==> src/rtl/buffer_interconnect_v4_pkg.sv <==
// Shared types and sizing for the buffer RAM interconnect.
// Route codes: values below the port count select a source; anything else turns the destination off.
package buffer_interconnect_v4_pkg;
    localparam int ICN_E        = 2;
    localparam int ICN_FSIZE    = 16;
    localparam int DATA_W       = ICN_E * ICN_FSIZE;
    localparam int ADDR_W       = 32;
    localparam int ICN_PORT_NUM = 4;
    localparam int ICN_STAGES   = $clog2(ICN_PORT_NUM);
    localparam int ICN_SEL_W    = ICN_STAGES + 1;

    typedef logic [ICN_SEL_W-1:0] route_t;

    typedef enum logic [1:0] {RUN, DRAIN, SWAP} icn_state_t;

    typedef struct packed {
        logic              wren;
        logic [ADDR_W-1:0] waddr;
        logic [DATA_W-1:0] wdata;
        logic [ADDR_W-1:0] raddr;
    } buffer_ram_inputs_t;
endpackage

==> src/rtl/buffer_interconnect_v4_icn_mux_tree.sv <==
// One destination of the crossbar: a log2 mux tree whose select copy rides with each beat,
// with an optional register after every stage (PIPE_MASK bit i registers stage i).
module buffer_interconnect_v4_icn_mux_tree #(
    parameter int                  WIDTH     = 8,
    parameter int                  N         = 4,
    parameter int                  STAGES    = $clog2(N),
    parameter logic [STAGES-1:0]   PIPE_MASK = '1,
    parameter int                  SEL_W     = STAGES + 1
) (
    input  logic                      clk,
    input  logic                      rst,
    input  logic [N-1:0][WIDTH-1:0]   data_in,
    input  logic [N-1:0]              vld_in,
    input  logic [SEL_W-1:0]          sel,
    output logic                      launch,
    output logic                      vld_out,
    output logic [WIDTH-1:0]          data_out
);
    localparam int NP = 1 << STAGES;

    logic route_ok;
    // N never exceeds 2**STAGES, so every code with the MSB set also fails this compare.
    assign route_ok = (sel < SEL_W'(N));

    for (genvar l = 0; l <= STAGES; l++) begin : g_lv
        localparam int CNT = NP >> l;
        logic [CNT-1:0]            v;
        logic [CNT-1:0][WIDTH-1:0] d;
        logic [SEL_W-1:0]          s;
        logic                      en;

        if (l == 0) begin : g_leaf
            for (genvar j = 0; j < NP; j++) begin : g_in
                if (j < N) begin : g_live
                    assign v[j] = vld_in[j];
                    assign d[j] = data_in[j];
                end else begin : g_tie
                    assign v[j] = 1'b0;
                    assign d[j] = '0;
                end
            end
            assign s  = sel;
            assign en = route_ok;
        end else begin : g_node
            logic [CNT-1:0]            v_c;
            logic [CNT-1:0][WIDTH-1:0] d_c;
            always_comb begin
                v_c = '0;
                d_c = '0;
                for (int j = 0; j < CNT; j++) begin
                    v_c[j] = g_lv[l-1].s[l-1] ? g_lv[l-1].v[2*j+1] : g_lv[l-1].v[2*j];
                    d_c[j] = g_lv[l-1].s[l-1] ? g_lv[l-1].d[2*j+1] : g_lv[l-1].d[2*j];
                end
            end
            if (PIPE_MASK[l-1]) begin : g_reg
                always_ff @(posedge clk or posedge rst) begin
                    if (rst) begin
                        v  <= '0;
                        d  <= '0;
                        s  <= '0;
                        en <= 1'b0;
                    end else begin
                        v  <= v_c;
                        d  <= d_c;
                        s  <= g_lv[l-1].s;
                        en <= g_lv[l-1].en;
                    end
                end
            end else begin : g_wire
                assign v  = v_c;
                assign d  = d_c;
                assign s  = g_lv[l-1].s;
                assign en = g_lv[l-1].en;
            end
        end
    end

    assign launch   = route_ok & g_lv[0].v[sel[STAGES-1:0]];
    assign vld_out  = g_lv[STAGES].v[0] & g_lv[STAGES].en;
    assign data_out = g_lv[STAGES].en ? g_lv[STAGES].d[0] : '0;
endmodule

==> src/rtl/buffer_interconnect_v4.sv <==
// Crossbar between compute modules and buffer RAM banks: request path and read path,
// a registered route table and a drain-before-swap reconfiguration FSM.
module buffer_interconnect_v4
    import buffer_interconnect_v4_pkg::*;
#(
    parameter int                          PORT_NUM  = ICN_PORT_NUM,
    parameter logic [$clog2(PORT_NUM)-1:0] PIPE_MASK = '1,
    localparam int                         SEL_W     = $clog2(PORT_NUM) + 1
) (
    input  logic                                 clk,
    input  logic                                 rst,
    input  buffer_ram_inputs_t [PORT_NUM-1:0]    req_in,
    input  logic [PORT_NUM-1:0]                  req_vld_in,
    output buffer_ram_inputs_t [PORT_NUM-1:0]    req_out,
    output logic [PORT_NUM-1:0]                  req_vld_out,
    input  logic [PORT_NUM-1:0][DATA_W-1:0]      rd_in,
    input  logic [PORT_NUM-1:0]                  rd_vld_in,
    output logic [PORT_NUM-1:0][DATA_W-1:0]      rd_out,
    output logic [PORT_NUM-1:0]                  rd_vld_out,
    input  logic                                 cfg_valid,
    output logic                                 cfg_ready,
    input  logic [PORT_NUM-1:0][SEL_W-1:0]       cfg_wsel,
    input  logic [PORT_NUM-1:0][SEL_W-1:0]       cfg_rsel,
    output logic                                 quiesce,
    output logic                                 busy,
    output logic                                 sel_err,
    output icn_state_t                           dbg_state
);
    localparam int STAGES = $clog2(PORT_NUM);
    localparam int L      = $countones(PIPE_MASK);
    localparam int CNT_W  = $clog2(2 * PORT_NUM * (L + 1)) + 1;
    localparam int REQ_W  = $bits(buffer_ram_inputs_t);
    localparam logic [SEL_W-1:0] ROUTE_OFF = {1'b1, {(SEL_W-1){1'b0}}};

    // Config handshake: cfg_valid is held by the requester until cfg_ready, which pulses for
    // exactly one cycle when the table captured at cfg_valid's first cycle goes live.
    icn_state_t                    state;
    logic [PORT_NUM-1:0][SEL_W-1:0] wsel_tab, rsel_tab, wsel_pend, rsel_pend;
    logic [PORT_NUM-1:0]           launch_w, launch_r;
    logic [PORT_NUM-1:0][REQ_W-1:0] req_flat, req_pay;
    logic [CNT_W-1:0]              cnt, inc, dec;

    assign req_flat  = req_in;
    assign dbg_state = state;
    assign busy      = (cnt != '0);

    for (genvar k = 0; k < PORT_NUM; k++) begin : g_dst
        buffer_interconnect_v4_icn_mux_tree #(
            .WIDTH(REQ_W), .N(PORT_NUM), .STAGES(STAGES), .PIPE_MASK(PIPE_MASK), .SEL_W(SEL_W)
        ) u_req_tree (
            .clk(clk), .rst(rst), .data_in(req_flat), .vld_in(req_vld_in), .sel(wsel_tab[k]),
            .launch(launch_w[k]), .vld_out(req_vld_out[k]), .data_out(req_pay[k])
        );
        buffer_interconnect_v4_icn_mux_tree #(
            .WIDTH(DATA_W), .N(PORT_NUM), .STAGES(STAGES), .PIPE_MASK(PIPE_MASK), .SEL_W(SEL_W)
        ) u_rd_tree (
            .clk(clk), .rst(rst), .data_in(rd_in), .vld_in(rd_vld_in), .sel(rsel_tab[k]),
            .launch(launch_r[k]), .vld_out(rd_vld_out[k]), .data_out(rd_out[k])
        );
    end

    always_comb begin
        buffer_ram_inputs_t p;
        req_out = '0;
        for (int k = 0; k < PORT_NUM; k++) begin
            p          = req_pay[k];
            p.wren     = p.wren & req_vld_out[k];
            req_out[k] = p;
        end
    end

    // Beats are counted per destination, so a broadcast adds one per selecting destination.
    always_comb begin
        inc = '0;
        dec = '0;
        for (int k = 0; k < PORT_NUM; k++) begin
            inc = inc + CNT_W'(launch_w[k]) + CNT_W'(launch_r[k]);
            dec = dec + CNT_W'(req_vld_out[k]) + CNT_W'(rd_vld_out[k]);
        end
    end

    always_ff @(posedge clk or posedge rst) begin
        if (rst) cnt <= '0;
        else     cnt <= cnt + inc - dec;
    end

    // Only the canonical off code is silent; any other code at or above PORT_NUM is flagged.
    function automatic logic route_bad(input logic [PORT_NUM-1:0][SEL_W-1:0] tab);
        route_bad = 1'b0;
        for (int k = 0; k < PORT_NUM; k++)
            if (tab[k] >= SEL_W'(PORT_NUM) && tab[k] != ROUTE_OFF) route_bad = 1'b1;
    endfunction

    always_ff @(posedge clk or posedge rst) begin
        if (rst) begin
            state     <= RUN;
            quiesce   <= 1'b0;
            cfg_ready <= 1'b0;
            sel_err   <= 1'b0;
            wsel_tab  <= {PORT_NUM{ROUTE_OFF}};
            rsel_tab  <= {PORT_NUM{ROUTE_OFF}};
            wsel_pend <= {PORT_NUM{ROUTE_OFF}};
            rsel_pend <= {PORT_NUM{ROUTE_OFF}};
        end else begin
            case (state)
                RUN: if (cfg_valid) begin
                    wsel_pend <= cfg_wsel;
                    rsel_pend <= cfg_rsel;
                    quiesce   <= 1'b1;
                    state     <= DRAIN;
                end
                DRAIN: if (!busy && !(|req_vld_in) && !(|rd_vld_in)) begin
                    cfg_ready <= 1'b1;
                    state     <= SWAP;
                end
                SWAP: begin
                    wsel_tab  <= wsel_pend;
                    rsel_tab  <= rsel_pend;
                    sel_err   <= sel_err | route_bad(wsel_pend) | route_bad(rsel_pend);
                    cfg_ready <= 1'b0;
                    quiesce   <= 1'b0;
                    state     <= RUN;
                end
                default: state <= RUN;
            endcase
        end
    end
endmodule

==> config.mk <==
export PLATFORM = asap7
export DESIGN_NAME = buffer_interconnect_v4
export DESIGN_NICKNAME = d
export VERILOG_FILES = /design/src/rtl/buffer_interconnect_v4_pkg.sv /design/src/rtl/buffer_interconnect_v4_icn_mux_tree.sv /design/src/rtl/buffer_interconnect_v4.sv
export SDC_FILE = /design/constraint.sdc
export NUM_CORES = 2
export LEC_CHECK = 0
export ABC_CLOCK_PERIOD_IN_PS = 6980
export BUFFER_PORTS_ARGS = -buffer_cell BUFx4_ASAP7_75t_R
export CAP_MARGIN = 20
export CORE_MARGIN = 1
export CORE_UTILIZATION = 35
export CORNER = TC
export CTS_CLUSTER_SIZE = 20
export DETAILED_ROUTE_END_ITERATION = 16
export SYNTH_ARGS = -nofsm -noshare
export SYNTH_HDL_FRONTEND = slang
export SYNTH_SLANG_ARGS = --single-unit
==> constraint.sdc <==
# times in ps, capacitances in fF
create_clock -name clk -period 6980 [get_ports clk]
set_input_delay 349 -clock clk [delete_from_list [all_inputs] [get_ports clk]]
set_output_delay 349 -clock clk [all_outputs]
set_load 0.5 [all_outputs]
==> qor.csv <==
stage,metric,value,unit
final_layout,fillers,13950,
floorplan,ios,1081,
setup_path,critPathArrivalTime,1010,ps
setup_path,critPathKind,in2reg,
sta,finalSetupViolations,0,
logic_synthesis,yosys_register_bits,1655,
sta,tightest_slew,298.2,ps
power_and_ir_drop,power.share.combinational,0.146,
floorplan,die-area,0.003168,sq mm
status,status,"finished, final reports clean",
sta,fin_tns_setup,0,ps
logic_synthesis,yosys.area_share.xor_xnor,0.001089,
grt,grt_pass1_wl,41470,um
flow_run,max_cap_violations,0,
clocking,ctsResizeCount,0,
logic_synthesis,synthFlopType,DFFASRHQNx1,
sta,finalCritPeriodShare,0.1327,
sta,rsz0062_at_grt,no,
grt,grt_pass1_vias,59560,
logic_synthesis,netlist_top_cells_count,"DFFASRHQNx1, AO21x1, AND2x2, INVx1, NAND2x1",
floorplan,rows,200,
logic_synthesis,syn_area,0.001031,sq mm
clocking,clock_latency,111,ps
power_and_ir_drop,clkPwrFrac,0.428,
min_path,holdCritPathClass,reg2reg,
logic_synthesis,ys_types,29,
clocking,cts_root_buf,BUFx16f,
sta,holdWs,39.73,ps
floorplan,die_x,56.28,um
logic_synthesis,synth_compound_area_frac,0.1480,
power_and_ir_drop,power.internal,0.4293,mW
logic_synthesis,avgSynthCellArea,0.1587,sq um
logic_synthesis,yosys-top-cells-area,"DFFASRHQNx1, AO21x1, AND2x2, OA21x2, NAND2x1",
detailed_routing,drtIter0Drc,1770,
clocking,cts_hold_buf,0,
logic_synthesis,ys_seq_area_frac,0.6084,
setup_path,r2r_start,wsel_tab[9]$_DFFE_PP0P_,
detailed_routing,wl_m4,3675,um
clocking,cts_tree,built,
detailed_routing,dr.pass1.iters,4,
clocking,cts_buffers,96,
logic_synthesis,yosysWarnings,1,
logic_synthesis,yosys.area_share.adder,0.002898,
power_and_ir_drop,leakagePower,814.4,nW
power_and_ir_drop,p_seq_frac,0.426,
clocking,cts_setup_buffers,0,
power_and_ir_drop,ir_drop,312.5,uV
clocking,path_clk_slew,15,ps
logic_synthesis,synth_top_area_frac,0.6084,
sta,slew_headroom,0.06816,
sta,finalHoldViolCount,0,
final_layout,fin_area,0.001261,sq mm
detailed_routing,drc,0,
setup_path,reg2reg_slack,6098,ps
detailed_routing,num_vias,68430,
clocking,cts_buffer_depth,3,
setup_path,worst_setup_path_start_kind,primary input,
min_path,hp-start,g_dst[1].u_req_tree.g_lv[1].en$_DFF_PP0_,
sta,layout_min_cycle_time,926.4,ps
grt,grtUsageTotal,0.1096,
sta,drv_slew,0,
detailed_routing,viasPerCell,7.094,
logic_synthesis,synth_cells,6498,
setup_path,required,7064,ps
grt,grt-ovfl-total,0,
sta,fmax,1.079,GHz
detailed_routing,wl_m2,10270,um
logic_synthesis,synth_comb_area_leader,simple AND/OR/NAND/NOR gates,
power_and_ir_drop,p_sw_frac,0.2558,
place,dpl_cell_area,0.001210,sq mm
place,routabilityCongestion,0.5845,
sta,skew,13.22,ps
place,io_buffer_count,1080,
detailed_routing,wire_per_inst,3.084,um
clocking,clock-sinks,1655,
final_layout,nNetsFinal,9573,
setup_path,cp-end-kind,register,
min_path,holdPathStages,1,
logic_synthesis,post-synth-top-count-cell,DFFASRHQNx1,
logic_synthesis,synth-simple-area-share,0.1845,
power_and_ir_drop,powerDensity,458.5,mW/mm^2
final_layout,syn_to_final_growth,22.23,%
final_layout,layout-drive-gt1-share,0.3276,
floorplan,start_util,0.3522,
setup_path,r2r-end,cnt[5]$_DFF_PP0_,
clocking,cts_max_level,3,
min_path,min_to,g_dst[1].u_req_tree.g_lv[2].en$_DFF_PP0_,
grt,grt_max_degree,121,
power_and_ir_drop,power_switching,0.1478,mW
place,dp_hpwl,21290,um
detailed_routing,routed_wl,29750,um
detailed_routing,ant_nets,0,
final_layout,diodes,0,
setup_path,worst_r2r_path_depth,18,
floorplan,die_height,56.28,um
logic_synthesis,synthArstFlopShare,1.000,
setup_path,critPathMaxFanout,5,
detailed_routing,dr_wl_m3,13920,um
logic_synthesis,synth_top_cell_by_area,DFFASRHQNx1,
floorplan,coreArea,0.002928,sq mm
-- placed cells by master (no fill, tap or decap), types with 9 or more instances in the layout --
cell type and count:
DFFASRHQNx1 1655, AO21x1 1055, FAx1 14, AND3x1 25
AOI21x1 24, INVx2 9, AND2x2 1050, OR2x2 13
BUFx4 1080, BUFx6f 16, INVx1 568, NOR2x1 519
BUFx2 14, NAND2x1 551, BUFx24 99, OA21x2 549
BUFx3 81, TIEHIx1 1655
-- kinds of logic (layout without fill, tap and decap cells) --
| kind of cell | Yosys count | after routing |
|---|---|---|
| XOR/XNOR | 7 | 7 |
| AO/OA/AOI/OAI | 1641 | 1641 |
| flip-flops | 1655 | 1655 |
| adder cells (fa/ha/maj) | 15 | 15 |
| buffers and inverters | 1007 | 1899 |
| other | 1 | 1655 |
| AND/OR/NAND/NOR | 2172 | 2172 |
-- power by group through the flow --
stage          registers, mW  logic (mW)  clock network [mW]
2_1_floorplan          0.269      0.0570                   0
3_3_place_gp           0.251      0.0836                   0
3_5_place_dp           0.251      0.0839                   0
4_1_cts                0.247      0.0841               0.248
5_1_grt                0.247      0.0887               0.257
6_report               0.246      0.0843               0.247
-- how the worst max path moves through the flow --
stage                                                        start                         to  cells after the start
after floorplan                                                rst  rsel_pend[11]$_DFFE_PP1P_                      1
after global placement                               req_vld_in[2]           cnt[5]$_DFF_PP0_                     18
after detailed placement                             req_vld_in[2]           cnt[4]$_DFF_PP0_                     18
after CTS                 g_dst[1].u_req_tree.g_lv[2].en$_DFF_PP0_               req_out[132]                      6
after global routing                                 req_vld_in[2]           cnt[4]$_DFF_PP0_                     18
final                                                req_vld_in[2]           cnt[5]$_DFF_PP0_                     18
-- registers in the layout, summed over array words and instances, names as in the netlist, 4 cells and up --
register and flops:
cnt 6, g_dst.u_rd_tree.g_lv.d 384, g_dst.u_rd_tree.g_lv.en 8, g_dst.u_rd_tree.g_lv.s 4
g_dst.u_rd_tree.g_lv.v 12, g_dst.u_req_tree.g_lv.d 1164, g_dst.u_req_tree.g_lv.en 8, g_dst.u_req_tree.g_lv.s 4
g_dst.u_req_tree.g_lv.v 12, rsel_pend 12, rsel_tab 12, wsel_pend 12
wsel_tab 12
-- layout make-up --
| cell class | instances | area (sq um) | area share |
|---|---|---|---|
| sequential | 1655 | 627.4 | 0.4977 |
| tie | 1655 | 72.39 | 0.05743 |
| tap | 602 | 17.55 | 0.01393 |
| clock buffer | 121 | 44.96 | 0.03567 |
| clock inverter | 13 | 3.616 | 0.002869 |
| multi-input combinational | 3835 | 347.0 | 0.2752 |
| timing repair buffer | 1183 | 121.8 | 0.09663 |
| inverter | 582 | 25.86 | 0.02052 |
-- metal layers --
metal,vias to the layer above,track usage,share of wire
M1,23560,-,-
M2,39330,0.2461,0.35
M3,4633,0.2143,0.47
M4,899,0.04241,0.12
M5,4,0.03979,0.063
M6,2,0,0
M7,-,0,0
-- per-stage QoR --
stage	power [mW]	std cells	util	setup WS [ps]
2_1_floorplan	0.3259	8152	-	341.9
5_1_grt	0.5927	9646	0.4306	6036
6_report	0.5779	9646	0.4306	6054
4_1_cts	0.5791	9642	0.4300	6041
3_5_place_dp	0.3352	9508	0.4134	5950
3_3_place_gp	0.3348	9508	0.4134	5936
-- worst max-delay path, cell delays in order --
cell	delay [ps]
BUFx4	26
AND2x2	21
AO21x2	27
OR2x2	23
OA211x2	38
FAx1	50
INVx1	25
FAx1	64
FAx1	65
FAx1	62
INVx1	19
FAx1	34
NOR2x1	28
FAx1	44
INVx1	31
OR5x1	51
AND3x1	20
XOR2x2	33
No activity file was read; power rests on OpenSTA's default activity.
